<file path="src/rtl/morse_seq_module.sv">
// Programmable Morse sequencer: plays a DEPTH-entry symbol buffer on pin_out,
// timed in units of UNIT_CNT clocks, with start/busy/done handshake and loop mode.
module morse_seq_module #(
  parameter int UNIT_CNT = 5000000,
  parameter int DEPTH    = 16,
  parameter int AW       = 4
) (
  input  logic          CLK,
  input  logic          RSTn,
  input  logic          wr_en,
  input  logic [AW-1:0] wr_addr,
  input  logic [1:0]    wr_data,
  input  logic [AW:0]   len,
  input  logic          loop_en,
  input  logic          start,
  input  logic          abort,
  output logic          busy,
  output logic          done,
  output logic          pin_out
);

  // state | meaning
  // IDLE  | waiting for a valid start
  // ON    | tone on for the current symbol's on-units
  // OFF   | tone off for the current symbol's off-units
  // END   | one-cycle done pulse, then loop to symbol 0 or return to IDLE
  typedef enum logic [1:0] {S_IDLE, S_ON, S_OFF, S_END} state_t;

  localparam int CW = $clog2(UNIT_CNT * 7);
  localparam logic [CW-1:0] LIM_1 = CW'(UNIT_CNT - 1);
  localparam logic [CW-1:0] LIM_2 = CW'(2 * UNIT_CNT - 1);
  localparam logic [CW-1:0] LIM_3 = CW'(3 * UNIT_CNT - 1);
  localparam logic [CW-1:0] LIM_6 = CW'(6 * UNIT_CNT - 1);
  localparam logic [AW:0]   LEN_MAX = (AW+1)'(DEPTH);
  localparam logic [AW:0]   LEN_ONE = (AW+1)'(1);

  logic [1:0]    mem [DEPTH];
  state_t        state, state_nx;
  logic [AW-1:0] idx, idx_nx, idx_inc;
  logic [CW-1:0] cnt, cnt_nx, on_lim, off_lim;
  logic [AW:0]   len_q, len_nx;
  logic [1:0]    sym, sym_next, sym_first;
  logic          start_ok, more;

  always_ff @(posedge CLK) begin
    if (wr_en && !busy) mem[wr_addr] <= wr_data;
  end

  assign idx_inc   = idx + AW'(1);
  assign sym       = mem[idx];
  assign sym_next  = mem[idx_inc];
  assign sym_first = mem[0];
  assign start_ok  = start && (len != '0) && (len <= LEN_MAX);
  assign more      = ({1'b0, idx} + LEN_ONE) < len_q;

  always_comb begin
    on_lim = LIM_1;
    if (sym == 2'b01) on_lim = LIM_3;
    case (sym)
      2'b10:   off_lim = LIM_2;
      2'b11:   off_lim = LIM_6;
      default: off_lim = LIM_1;
    endcase
  end

  always_ff @(posedge CLK or negedge RSTn) begin
    if (!RSTn) begin
      state <= S_IDLE;
      idx   <= '0;
      cnt   <= '0;
      len_q <= '0;
    end else begin
      state <= state_nx;
      idx   <= idx_nx;
      cnt   <= cnt_nx;
      len_q <= len_nx;
    end
  end

  // Gap symbols (code bit 1 set) have no on-phase and enter OFF directly.
  always_comb begin
    state_nx = state;
    idx_nx   = idx;
    cnt_nx   = cnt + CW'(1);
    len_nx   = len_q;
    case (state)
      S_IDLE: begin
        cnt_nx = '0;
        if (start_ok) begin
          len_nx   = len;
          idx_nx   = '0;
          state_nx = sym_first[1] ? S_OFF : S_ON;
        end
      end
      S_ON: begin
        if (cnt == on_lim) begin
          cnt_nx   = '0;
          state_nx = S_OFF;
        end
      end
      S_OFF: begin
        if (cnt == off_lim) begin
          cnt_nx = '0;
          if (more) begin
            idx_nx   = idx_inc;
            state_nx = sym_next[1] ? S_OFF : S_ON;
          end else begin
            state_nx = S_END;
          end
        end
      end
      S_END: begin
        cnt_nx = '0;
        if (loop_en) begin
          idx_nx   = '0;
          state_nx = sym_first[1] ? S_OFF : S_ON;
        end else begin
          state_nx = S_IDLE;
        end
      end
      default: begin
        cnt_nx   = '0;
        state_nx = S_IDLE;
      end
    endcase
    if (abort) begin
      state_nx = S_IDLE;
      idx_nx   = '0;
      cnt_nx   = '0;
    end
  end

  assign busy    = (state != S_IDLE);
  assign done    = (state == S_END);
  assign pin_out = (state == S_ON);

endmodule

</file>
<file path="config.mk">
export PLATFORM = asap7
export DESIGN_NAME = morse_seq_module
export DESIGN_NICKNAME = d
export VERILOG_FILES = /design/src/rtl/morse_seq_module.sv
export SDC_FILE = /design/constraint.sdc
export NUM_CORES = 1
export LEC_CHECK = 0
export BUFFER_PORTS_ARGS = -buffer_cell BUFx2_ASAP7_75t_R
export CAP_MARGIN = 0
export CORE_MARGIN = 2.5
export CORE_UTILIZATION = 60
export CORNER = WC
export DETAILED_ROUTE_END_ITERATION = 16
export PLACE_DENSITY = 0.8
export SLEW_MARGIN = 20
export SYNTH_ARGS = -nofsm -noshare
export SYNTH_HDL_FRONTEND = slang
export SYNTH_SLANG_ARGS = --single-unit
</file>
<file path="constraint.sdc">
# times in ps, capacitances in fF
create_clock -name CLK -period 1055 [get_ports CLK]
set_input_delay 158.25 -clock CLK [delete_from_list [all_inputs] [get_ports CLK]]
set_output_delay 158.25 -clock CLK [all_outputs]
set_load 10 [all_outputs]
</file>
==> summary.txt, run 1 <==
Synth
  • YS warnings: 1
  • Most common cell in the netlist: NAND2x1
  • Gate Count Post-Synth: roughly 470
  • Fraction of registers with async set/reset: 53.6%
  • Commonest cells post-synth: NAND2x1 (54), AO21x1 (40), INVx1 (40)
  • Top_reg_cell synth: DFFASRHQNx1
  • Area contributors post-synth: DFFASRHQNx1 (23%), DFFHQNx1 (16%), NAND2x1 (7.9%)
  • Synth cell types: 32
  • Synth Cell Area: approximately 60 sq um
  • Seq cells post-synth: between 60 and 70
  • Avg Inst Size Synth: 0.127 sq um
  • Post-synth top area share: 23.4%
  • Synth area leader: DFFASRHQNx1
  • Post-synthesis sequential area ratio: 39.0%

Power
  • Power share of the clock group: about a fifth
  • Sequential fraction of design power: 42.8%
  • Design Power: 230 uW
  • Switching pwr: 80.5 uW
  • Sw Ratio: 35.0%
  • Max IR drop VDD: 0.00175 V
  • Comb power frac: approximately two fifths
  • Internal power: 149 uW
  • PD cells: 3490 nW/um^2
  • P_leak: 0.709 uW

Drt
  • WL M2: between 400 and 500 microns
  • Wire per inst: 1.86 microns
  • Vias/cell: between 7 and 8
  • Residual DRC: 0
  • M3 Wirelength: 520 microns
  • Iteration-0 DRC Markers: 143
  • Top layer reached by signal wires: M5
  • Total wire length: 1.12 mm
  • Via count: 4358
  • Drt pass-1 iters: 4
  • M4 wire length: 108 microns
  • DRT antenna net count: 0

Placement
  • Gp weighted congestion: 0.594
  • Port Buffer Count: 19
  • DPL Wire Length: 851 microns

Clock network
  • Setup Buffers After CTS: 0
  • Post-CTS Hold Fix Bufs: 0
  • Clock slew at the register clock pins of the worst setup and hold paths: between 50 and 60 ps
  • CTS max path bufs: 2
  • CTS tree: done
  • Clk root buf: BUFx2
  • H-tree depth: 3
  • Clock Latency Late Sink: about 100 ps
  • Resized cells post-CTS: 0
  • Total clock sinks: 69
  • Cts bufs inserted: 9

Finish
  • Antenna cells: 0
  • Fillers: between 500 and 600
  • Area growth syn-to-layout: 10.1%
  • Final nets: 540
  • Layout cell share with drive strength beyond 1: 25.4%

Critical path
  • CP Buf/Inv Count: 3
  • Cells on worst reg2reg path: 12
  • Startpoint class of the critical path: register
  • Required @ worst endpoint: 1124 ps
  • CP endpoint kind: register
  • Worst path slowest cell: DFFASRHQNx1
  • Crit path from: idx[1]$_DFFE_PN0P_
  • Crit path cell chain: BUFx2 > NAND2x1 > OA211x2 > OR3x1 > AO32x1 > OR4x1 > OA211x2 > OR4x1 > NAND2x1 > BUFx4f > BUFx4f > AND3x1
  • Worst-path maximum fanout: 20
  • Critical Path AT: 974 ps
  • Crit. path cell count: 12
  • Worst path top cell family by delay: simple AND/OR/NAND/NOR gates
  • Critical R2R Launch: idx[1]$_DFFE_PN0P_
  • Crit path kind: reg -> reg
  • Worst path max stage delay: 192 ps

Floorplanning
  • I/O pin cnt: 20
  • Starting Density: 62.0%
  • Die ar.: 225 sq um
  • Number of cell rows: 36
  • Die Span X: 15.0 microns
  • Core area: 96.6 sq um
  • Die Height: 15.0 microns

STA
  • Final Max Tran Viols: 0
  • Fin crit share: 85.8%
  • Final setup viols: 0
  • RSZ-0062 raised after global routing: false
  • Worst-Margin Slew: roughly 230 ps
  • Setup Skew: roughly 12 ps
  • Setup TNS Final: 0 ps
  • Max Freq: 1100 MHz
  • Final min period: 905 ps
  • Fin. Hold Viols: 0
  • Max_slew headroom: 28.0%

Global routing
  • First-pass GRT wire length: between 1.5 and 2 mm
  • GRT overflow: 0
  • Overall Global Routing Usage: 5.99%
  • Largest net degree at the start of global routing: 38
  • Vias in the first global route: between 3000 and 4000

Run status
  • Status: complete, no violations

Run
  • Max Cap Viol: 0

Hold path
  • Hold Crit Class: in -> async
==> state kept, by name (all words and copies together), names as in the netlist <==
signal,cells
mem,32
cnt,26
len_q,5
idx,4
state,2
==> power by group through the flow <==
| stage | registers, uW | logic, uW | clock network, uW |
|---|---|---|---|
| final | 98.4 | 87.9 | 43.9 |
| after CTS | 98.3 | 87.4 | 44.1 |
| after global placement | 100 | 84.4 | 0 |
| after detailed placement | 100 | 86.9 | 0 |
| after global routing | 99.7 | 92.6 | 46.2 |
| after floorplan | 95.2 | 81.3 | 0 |
==> cell type report <==
cell class	count	area (sq um)	area share, %
Clock buffer	15	1.72	2.61
Clock inverter	1	0.0729	0.111
Inverter	40	1.75	2.66
Multi-Input combinational cell	339	33.0	50.1
Sequential cell	69	23.4	35.5
Tap cell	72	2.10	3.19
Tie cell	37	1.62	2.46
Timing Repair Buffer	27	2.26	3.43
==> logic make-up (layout without fill, tap and decap cells) <==
family                   Yosys count  count (layout)  synth area share, %
AO/OA/AOI/OAI                    109             109                 19.3
AND/OR/NAND/NOR                  221             221                 33.5
buffers and inverters             63              83                 5.77
other                              1              37               0.0731
adder cells (fa/ha/maj)            1               1                0.219
flip-flops                        69              69                 39.0
XOR/XNOR                           8               8                 2.14
==> final timing paths <==
kind	end	slack, ps
setup / recovery	cnt[23]$_DFF_PN0_	150
hold reg to reg	mem[5][0]$_DFFE_PP_	86
min in group CLK	len_q[1]$_DFFE_PN0P_	80
max in group asynchronous	cnt[23]$_DFF_PN0_	892
hold / removal	cnt[1]$_DFF_PN0_	53
setup reg to reg	cnt[23]$_DFF_PN0_	150
==> layer usage <==
metal | vias up | global-route usage, %
M2 | 2390 | 14.6
M3 | 254 | 11.3
M6 | 0 | 0
M5 | 0 | 1.59
M4 | 20 | 1.72
M7 | - | 0
M1 | 1694 | -
==> cell usage in the layout (no fill, tap or decap), types with 4 or more instances in the layout <==
cell type / Yosys / layout
AND2x2: 28 / 28
AND3x1: 32 / 32
AND4x1: 14 / 14
AO21x1: 40 / 40
AO32x1: 4 / 4
AOI21x1: 9 / 9
BUFx2: 21 / 33
BUFx4f: 0 / 5
DFFASRHQNx1: 37 / 37
DFFHQNx1: 32 / 32
INVx1: 40 / 40
NAND2x1: 54 / 54
NOR2x1: 35 / 35
OA211x2: 17 / 17
OA21x2: 22 / 22
OAI21x1: 10 / 10
OR2x2: 13 / 13
OR3x1: 25 / 25
OR4x1: 12 / 12
OR5x1: 4 / 4
TIEHIx1: 1 / 37
XOR2x2: 5 / 5
==> metrics by stage <==
| stage | setup WS [ps] | std cells | cell area, sq um | hold WS [ps] | util (%) |
|---|---|---|---|---|---|
| floorplan | 296 | 508 | 61.4 | 75.4 | - |
| global placement | 161 | 580 | 63.5 | 84.1 | 65.8 |
| detailed placement | 173 | 582 | 63.7 | 84.1 | 66.0 |
| CTS | 163 | 598 | 65.5 | 79.2 | 67.9 |
| global route | 127 | 600 | 65.9 | 44.9 | 68.2 |
| finish | 150 | 600 | 65.9 | 52.7 | 68.2 |
Power figures use the tool's default switching activity.
==> run 2, diff against run 1 <==
Settings changed: CORE_MARGIN 2.5 to default, RECOVER_POWER from default to 100.
==> summary.txt, run 2 (same netlist as run 1, synthesis figures left out) <==
Run status
  • Status: complete, no violations (unchanged)

Drt
  • Residual DRC: 0 (unchanged)
  • Iteration-0 DRC Markers: 99 (was 143)
  • Total wire length: 1.12 mm (unchanged)
  • Vias/cell: 7.27 (was 7.26)
  • DRT antenna net count: 0 (unchanged)
  • Drt pass-1 iters: 4 (unchanged)
  • Via count: 4347 (was 4358)
  • Wire per inst: 1.86 microns (about the same)

Finish
  • Antenna cells: 0 (unchanged)
  • Final nets: 538 (was 540)
  • Top flop regs: mem (32), cnt (26), len_q (5) (unchanged)
  • Most frequent cells in the layout: NAND2x1 (54), INVx1 (40), AO21x1 (40), DFFASRHQNx1 (37), TIEHIx1 (37) (unchanged)
  • Max reg flops: 32 (unchanged)
  • Leading cell type in the layout, fill and taps excluded: NAND2x1 (unchanged)
  • Layout cell share with drive strength beyond 1: 25.1% (was 25.4%)
  • Area growth syn-to-layout: 9.26% (was 10.1%)
  • Largest register by flop count: mem (unchanged)

Global routing
  • Vias in the first global route: 3927 (was 3953)
  • Largest net degree at the start of global routing: 38 (unchanged)
  • GRT overflow: 0 (unchanged)
  • Overall Global Routing Usage: 9.62% (was 5.99%)
  • First-pass GRT wire length: 1.86 mm (was 1.83 mm)

Critical path
  • Crit path kind: reg -> reg (unchanged)
  • Worst-path maximum fanout: 17 (was 20)
  • CP endpoint kind: register (unchanged)
  • Critical Path AT: 1018 ps (was 974 ps)
  • Required @ worst endpoint: 1129 ps (was 1124 ps)
  • Startpoint class of the critical path: register (unchanged)

Floorplanning
  • Die ar.: 144 sq um (was 225 sq um)
  • Starting Density: 62.0% (unchanged)
  • Die Height: 12.0 microns (was 15.0 microns)
  • Die Span X: 12.0 microns (was 15.0 microns)
  • Core area: 96.6 sq um (unchanged)
  • I/O pin cnt: 20 (unchanged)
  • Number of cell rows: 36 (unchanged)

Placement
  • Port Buffer Count: 19 (unchanged)
  • Gp weighted congestion: 0.564 (was 0.594)
  • Worst Setup Slack post-DPL: 160 ps (was 173 ps)
  • DPL Wire Length: 821 microns (was 851 microns)

STA
  • Final min period: 944 ps (was 905 ps)
  • Final setup viols: 0 (unchanged)
  • Setup TNS Final: 0 ps (unchanged)
  • Post-layout worst setup margin: 111 ps (was 150 ps)
  • Final Max Tran Viols: 0 (unchanged)
  • Fin crit share: 89.5% (was 85.8%)
  • RSZ-0062 raised after global routing: false (unchanged)
  • Fin. Hold Viols: 0 (unchanged)
  • Setup Skew: 13.7 ps (was 11.7 ps)
  • Max_slew headroom: 22.6% (was 28.0%)
  • Worst-Margin Slew: 248 ps (was 230 ps)
  • Max Freq: 1060 MHz (was 1100 MHz)

Power
  • PD cells: 3370 nW/um^2 (was 3490 nW/um^2)
  • Design Power: 221 uW (was 230 uW)
  • Max IR drop VDD: 0.00225 V (was 0.00175 V)
  • P_leak: 0.689 uW (was 0.709 uW)

Clock network
  • H-tree depth: 3 (unchanged)
  • Post-CTS Hold Fix Bufs: 0 (unchanged)
  • Resized cells post-CTS: 0 (unchanged)
  • CTS tree: done (unchanged)
  • Clock Latency Late Sink: 105 ps (was 100 ps)
  • Setup Buffers After CTS: 0 (unchanged)
  • Total clock sinks: 69 (unchanged)
  • Clk root buf: BUFx2 (unchanged)
  • CTS max path bufs: 2 (unchanged)
  • Cts bufs inserted: 9 (unchanged)
  • Clock slew at the register clock pins of the worst setup and hold paths: 63 ps (was 57 ps)

Run
  • Max Cap Viol: 0 (unchanged)

Hold path
  • Hold Crit Class: reg -> reg (was in -> async)
run 2: cell count changes in the layout (fill, tap and decap cells not counted), sizes merged:
| cell | previous run | this run |
|---|---|---|
| BUF | 42 | 34 |
| CKINVDC | 0 | 2 |
| INV | 41 | 45 |
run 2: where the power goes:
group | internal [uW] | switching (uW)
logic | 45.9 | 41.1
registers | 80.1 | 17.6
clock network | 10.2 | 25.0
total | 136 | 83.7
run 2: per-layer routing:
metal / vias to the layer above / track usage [%] / routed length, microns
M7: - / 0 / 0
M6: 0 / 0 / 0
M5: 0 / 2.47 / 28
M4: 26 / 2.66 / 116
M3: 273 / 18.7 / 549
M2: 2358 / 23.2 / 421
M1: 1690 / - / -
run 2: path summary, 6_finish.rpt:
path | from | to | slack [ps] | cells past startpoint
min reg2reg | mem[5][0]$_DFFE_PP_ | mem[5][0]$_DFFE_PP_ | 78 | 1
min | mem[5][0]$_DFFE_PP_ | mem[5][0]$_DFFE_PP_ | 78 | 1
max reg2reg | idx[2]$_DFFE_PN0P_ | cnt[15]$_DFF_PN0_ | 111 | 11
min in group asynchronous | RSTn | len_q[3]$_DFFE_PN0P_ | 94 | 1
max in group asynchronous | RSTn | cnt[24]$_DFF_PN0_ | 898 | 1
max | idx[2]$_DFFE_PN0P_ | cnt[15]$_DFF_PN0_ | 111 | 11
run 2: area by class of cell:
cell class                      instances  area (sq um)
Multi-Input combinational cell        339          33.0
Fill cell                             551          31.2
Sequential cell                        69          23.4
Tap cell                               72          2.10
Timing Repair Buffer                   25          1.82
Inverter                               40          1.75
Tie cell                               37          1.62
Clock inverter                          7          1.09
Clock buffer                            9         0.656
run 2: worst max-delay path, stage by stage, from the launching register on:
cell	delay, ps
DFFASRHQNx1	184
INVx1	76
OA211x2	82
OR3x1	44
AO32x1	88
OR4x1	68
OA211x2	55
OR4x1	76
NAND2x1	72
BUFx2	73
BUFx2	53
AND3x1	42
run 2: through the flow:
stage | instance area [sq um] | instances | hold WS, ps | util, %
finish | 65.4 | 598 | 78.4 | 67.7
global route | 65.4 | 598 | 72.6 | 67.7
CTS | 65.5 | 598 | 77.1 | 67.8
detailed placement | 63.7 | 582 | 80.3 | 66.0
global placement | 63.5 | 580 | 77.5 | 65.8
floorplan | 61.4 | 508 | 75.4 | -
==> run 3, diff against run 2 <==
Settings changed: CORE_ASPECT_RATIO from default to 1.2.
==> summary.txt, run 3 (same netlist as run 1, synthesis figures left out) <==
Power
  • PD cells: 3540 nW/um^2 (was 3370 nW/um^2)
  • Sw Ratio: 34.1% (was 38.0%)
  • Sequential fraction of design power: 42.0% (was 44.3%)
  • Max IR drop VDD: 0.00142 V (was 0.00225 V)
  • Internal power: 153 uW (was 136 uW)
  • P_leak: 0.707 uW (was 0.689 uW)
  • Power share of the clock group: 20.7% (was 16.0%)
  • Design Power: 234 uW (was 221 uW)
  • Comb power frac: 37.3% (was 39.7%)
  • Switching pwr: 79.6 uW (was 83.7 uW)

Critical path
  • Crit path from: idx[2]$_DFFE_PN0P_ (unchanged)
  • Crit path cell chain: BUFx2 > INVx1 > OA211x2 > OR3x1 > AO32x1 > OR4x1 > OA211x2 > OR4x1 > NAND2x1 > BUFx2 > AND3x1 (was INVx1 > OA211x2 > OR3x1 > AO32x1 > OR4x1 > OA211x2 > OR4x1 > NAND2x1 > BUFx2 > BUFx2 > AND3x1)
  • Worst path top cell family by delay: simple AND/OR/NAND/NOR gates (unchanged)
  • Critical Path AT: 917 ps (was 1018 ps)
  • Startpoint class of the critical path: register (unchanged)
  • Worst-path maximum fanout: 23 (was 17)
  • Critical R2R Launch: idx[2]$_DFFE_PN0P_ (unchanged)
  • CP Buf/Inv Count: 3 (unchanged)
  • Worst path max stage delay: 87 ps (was 184 ps)
  • Crit path kind: reg -> reg (unchanged)
  • CP endpoint kind: register (unchanged)
  • Required @ worst endpoint: 1118 ps (was 1129 ps)
  • Worst path slowest cell: AO32x1 (was DFFASRHQNx1)

Placement
  • Worst Setup Slack post-DPL: 223 ps (was 160 ps)
  • DPL Wire Length: 822 microns (was 821 microns)
  • DP Cell Count: 590 (was 582)
  • Port Buffer Count: 19 (unchanged)
  • Gp weighted congestion: 0.560 (was 0.564)

Drt
  • Iteration-0 DRC Markers: 180 (was 99)
  • Total wire length: 1.09 mm (was 1.12 mm)
  • Vias/cell: 7.16 (was 7.27)
  • Drt pass-1 iters: 4 (unchanged)
  • DRT antenna net count: 0 (unchanged)
  • Wire per inst: 1.80 microns (was 1.86 microns)
  • Residual DRC: 0 (unchanged)
  • Via count: 4356 (was 4347)

Floorplanning
  • I/O pin cnt: 20 (unchanged)
  • Die Span X: 11.1 microns (was 12.0 microns)
  • Die ar.: 144 sq um (about the same)
  • Starting Density: 61.1% (was 62.0%)
  • Die Height: 12.9 microns (was 12.0 microns)
  • Number of cell rows: 40 (was 36)
  • Core area: 98.0 sq um (was 96.6 sq um)

Clock network
  • Clock Latency Late Sink: 92 ps (was 105 ps)
  • Clock slew at the register clock pins of the worst setup and hold paths: 33 ps (was 63 ps)
  • H-tree depth: 3 (unchanged)
  • Post-CTS Hold Fix Bufs: 0 (unchanged)
  • CTS tree: done (unchanged)
  • Total clock sinks: 69 (unchanged)
  • Resized cells post-CTS: 0 (unchanged)
  • CTS max path bufs: 2 (unchanged)
  • Clk root buf: BUFx4 (was BUFx2)
  • Cts bufs inserted: 9 (unchanged)
  • Setup Buffers After CTS: 0 (unchanged)

STA
  • Post-layout worst setup margin: 201 ps (was 111 ps)
  • Max Freq: 1170 MHz (was 1060 MHz)
  • Fin. Hold Viols: 0 (unchanged)
  • Final min period: 854 ps (was 944 ps)
  • Setup TNS Final: 0 ps (unchanged)
  • Min Hold Slack: 61.1 ps (was 78.4 ps)
  • Final setup viols: 0 (unchanged)
  • Final Max Tran Viols: 0 (unchanged)
  • Worst-Margin Slew: 197 ps (was 248 ps)
  • RSZ-0062 raised after global routing: false (unchanged)
  • Max_slew headroom: 38.4% (was 22.6%)
  • Fin crit share: 80.9% (was 89.5%)
  • Setup Skew: 6.74 ps (was 13.7 ps)

Global routing
  • First-pass GRT wire length: 1.77 mm (was 1.86 mm)
  • GRT overflow: 0 (unchanged)
  • Largest net degree at the start of global routing: 38 (unchanged)
  • Vias in the first global route: 4038 (was 3927)
  • Overall Global Routing Usage: 9.53% (was 9.62%)

Finish
  • Leading cell type in the layout, fill and taps excluded: NAND2x1 (unchanged)
  • Top flop regs: mem (32), cnt (26), len_q (5) (unchanged)
  • Multi-input logic area: 33.0 sq um (unchanged)
  • Non-Filler Instances: 608 (was 598)
  • Fillers: 522 (was 551)
  • Antenna cells: 0 (unchanged)
  • Area growth syn-to-layout: 10.4% (was 9.26%)
  • Storage element area: 23.4 sq um (unchanged)
  • Max reg flops: 32 (unchanged)
  • Final nets: 540 (was 538)
  • Largest register by flop count: mem (unchanged)
  • Most frequent cells in the layout: NAND2x1 (54), INVx1 (40), AO21x1 (40), DFFASRHQNx1 (37), TIEHIx1 (37) (unchanged)
  • Layout cell share with drive strength beyond 1: 25.4% (was 25.1%)

Run
  • Max Cap Viol: 0 (unchanged)

Run status
  • Status: complete, no violations (unchanged)

Hold path
  • Hold Crit Class: in -> async (was reg -> reg)
[run 3: area by class of cell]
| class | instances | share of cell area (%) |
|---|---|---|
| Sequential cell | 69 | 35.4 |
| Tie cell | 37 | 2.45 |
| Inverter | 40 | 2.65 |
| Multi-Input combinational cell | 339 | 50.0 |
| Timing Repair Buffer | 27 | 2.98 |
| Clock inverter | 2 | 0.221 |
| Tap cell | 80 | 3.53 |
| Clock buffer | 14 | 2.85 |
[run 3: final timing paths]
check	slack [ps]	depth (start not counted)	endpoint
max in group asynchronous	888	2	cnt[4]$_DFF_PN0_
hold / removal	61	1	cnt[20]$_DFF_PN0_
hold reg to reg	78	1	mem[5][0]$_DFFE_PP_
setup reg to reg	201	11	cnt[19]$_DFF_PN0_
min in group CLK	78	1	mem[5][0]$_DFFE_PP_
setup / recovery	201	11	cnt[19]$_DFF_PN0_
[run 3: power groups by stage]
stage	Sequential, uW	Clock [uW]	Combinational (uW)
5_1_grt	99.4	50.7	91.3
2_1_floorplan	95.2	0	81.3
3_3_place_gp	99.6	0	84.8
4_1_cts	98.2	48.5	87.4
6_report	98.1	48.4	87.1
3_5_place_dp	100	0	87.0
[run 3: stage by stage]
stage          instance area [sq um]  utilization (%)
6_report                        66.1             67.4
3_5_place_dp                    63.9             65.3
3_3_place_gp                    63.7             65.1
5_1_grt                         66.1             67.4
4_1_cts                         66.0             67.3
2_1_floorplan                   61.4                -
[run 3: per-layer routing]
metal  vias to the layer above  wire [microns]  GRT usage [%]
M1                        1694               -              -
M2                        2414             381           19.8
M3                         215             602           21.3
M4                          33              72           2.35
M5                           0              34           2.71
M6                           0               0              0
M7                           -               0              0
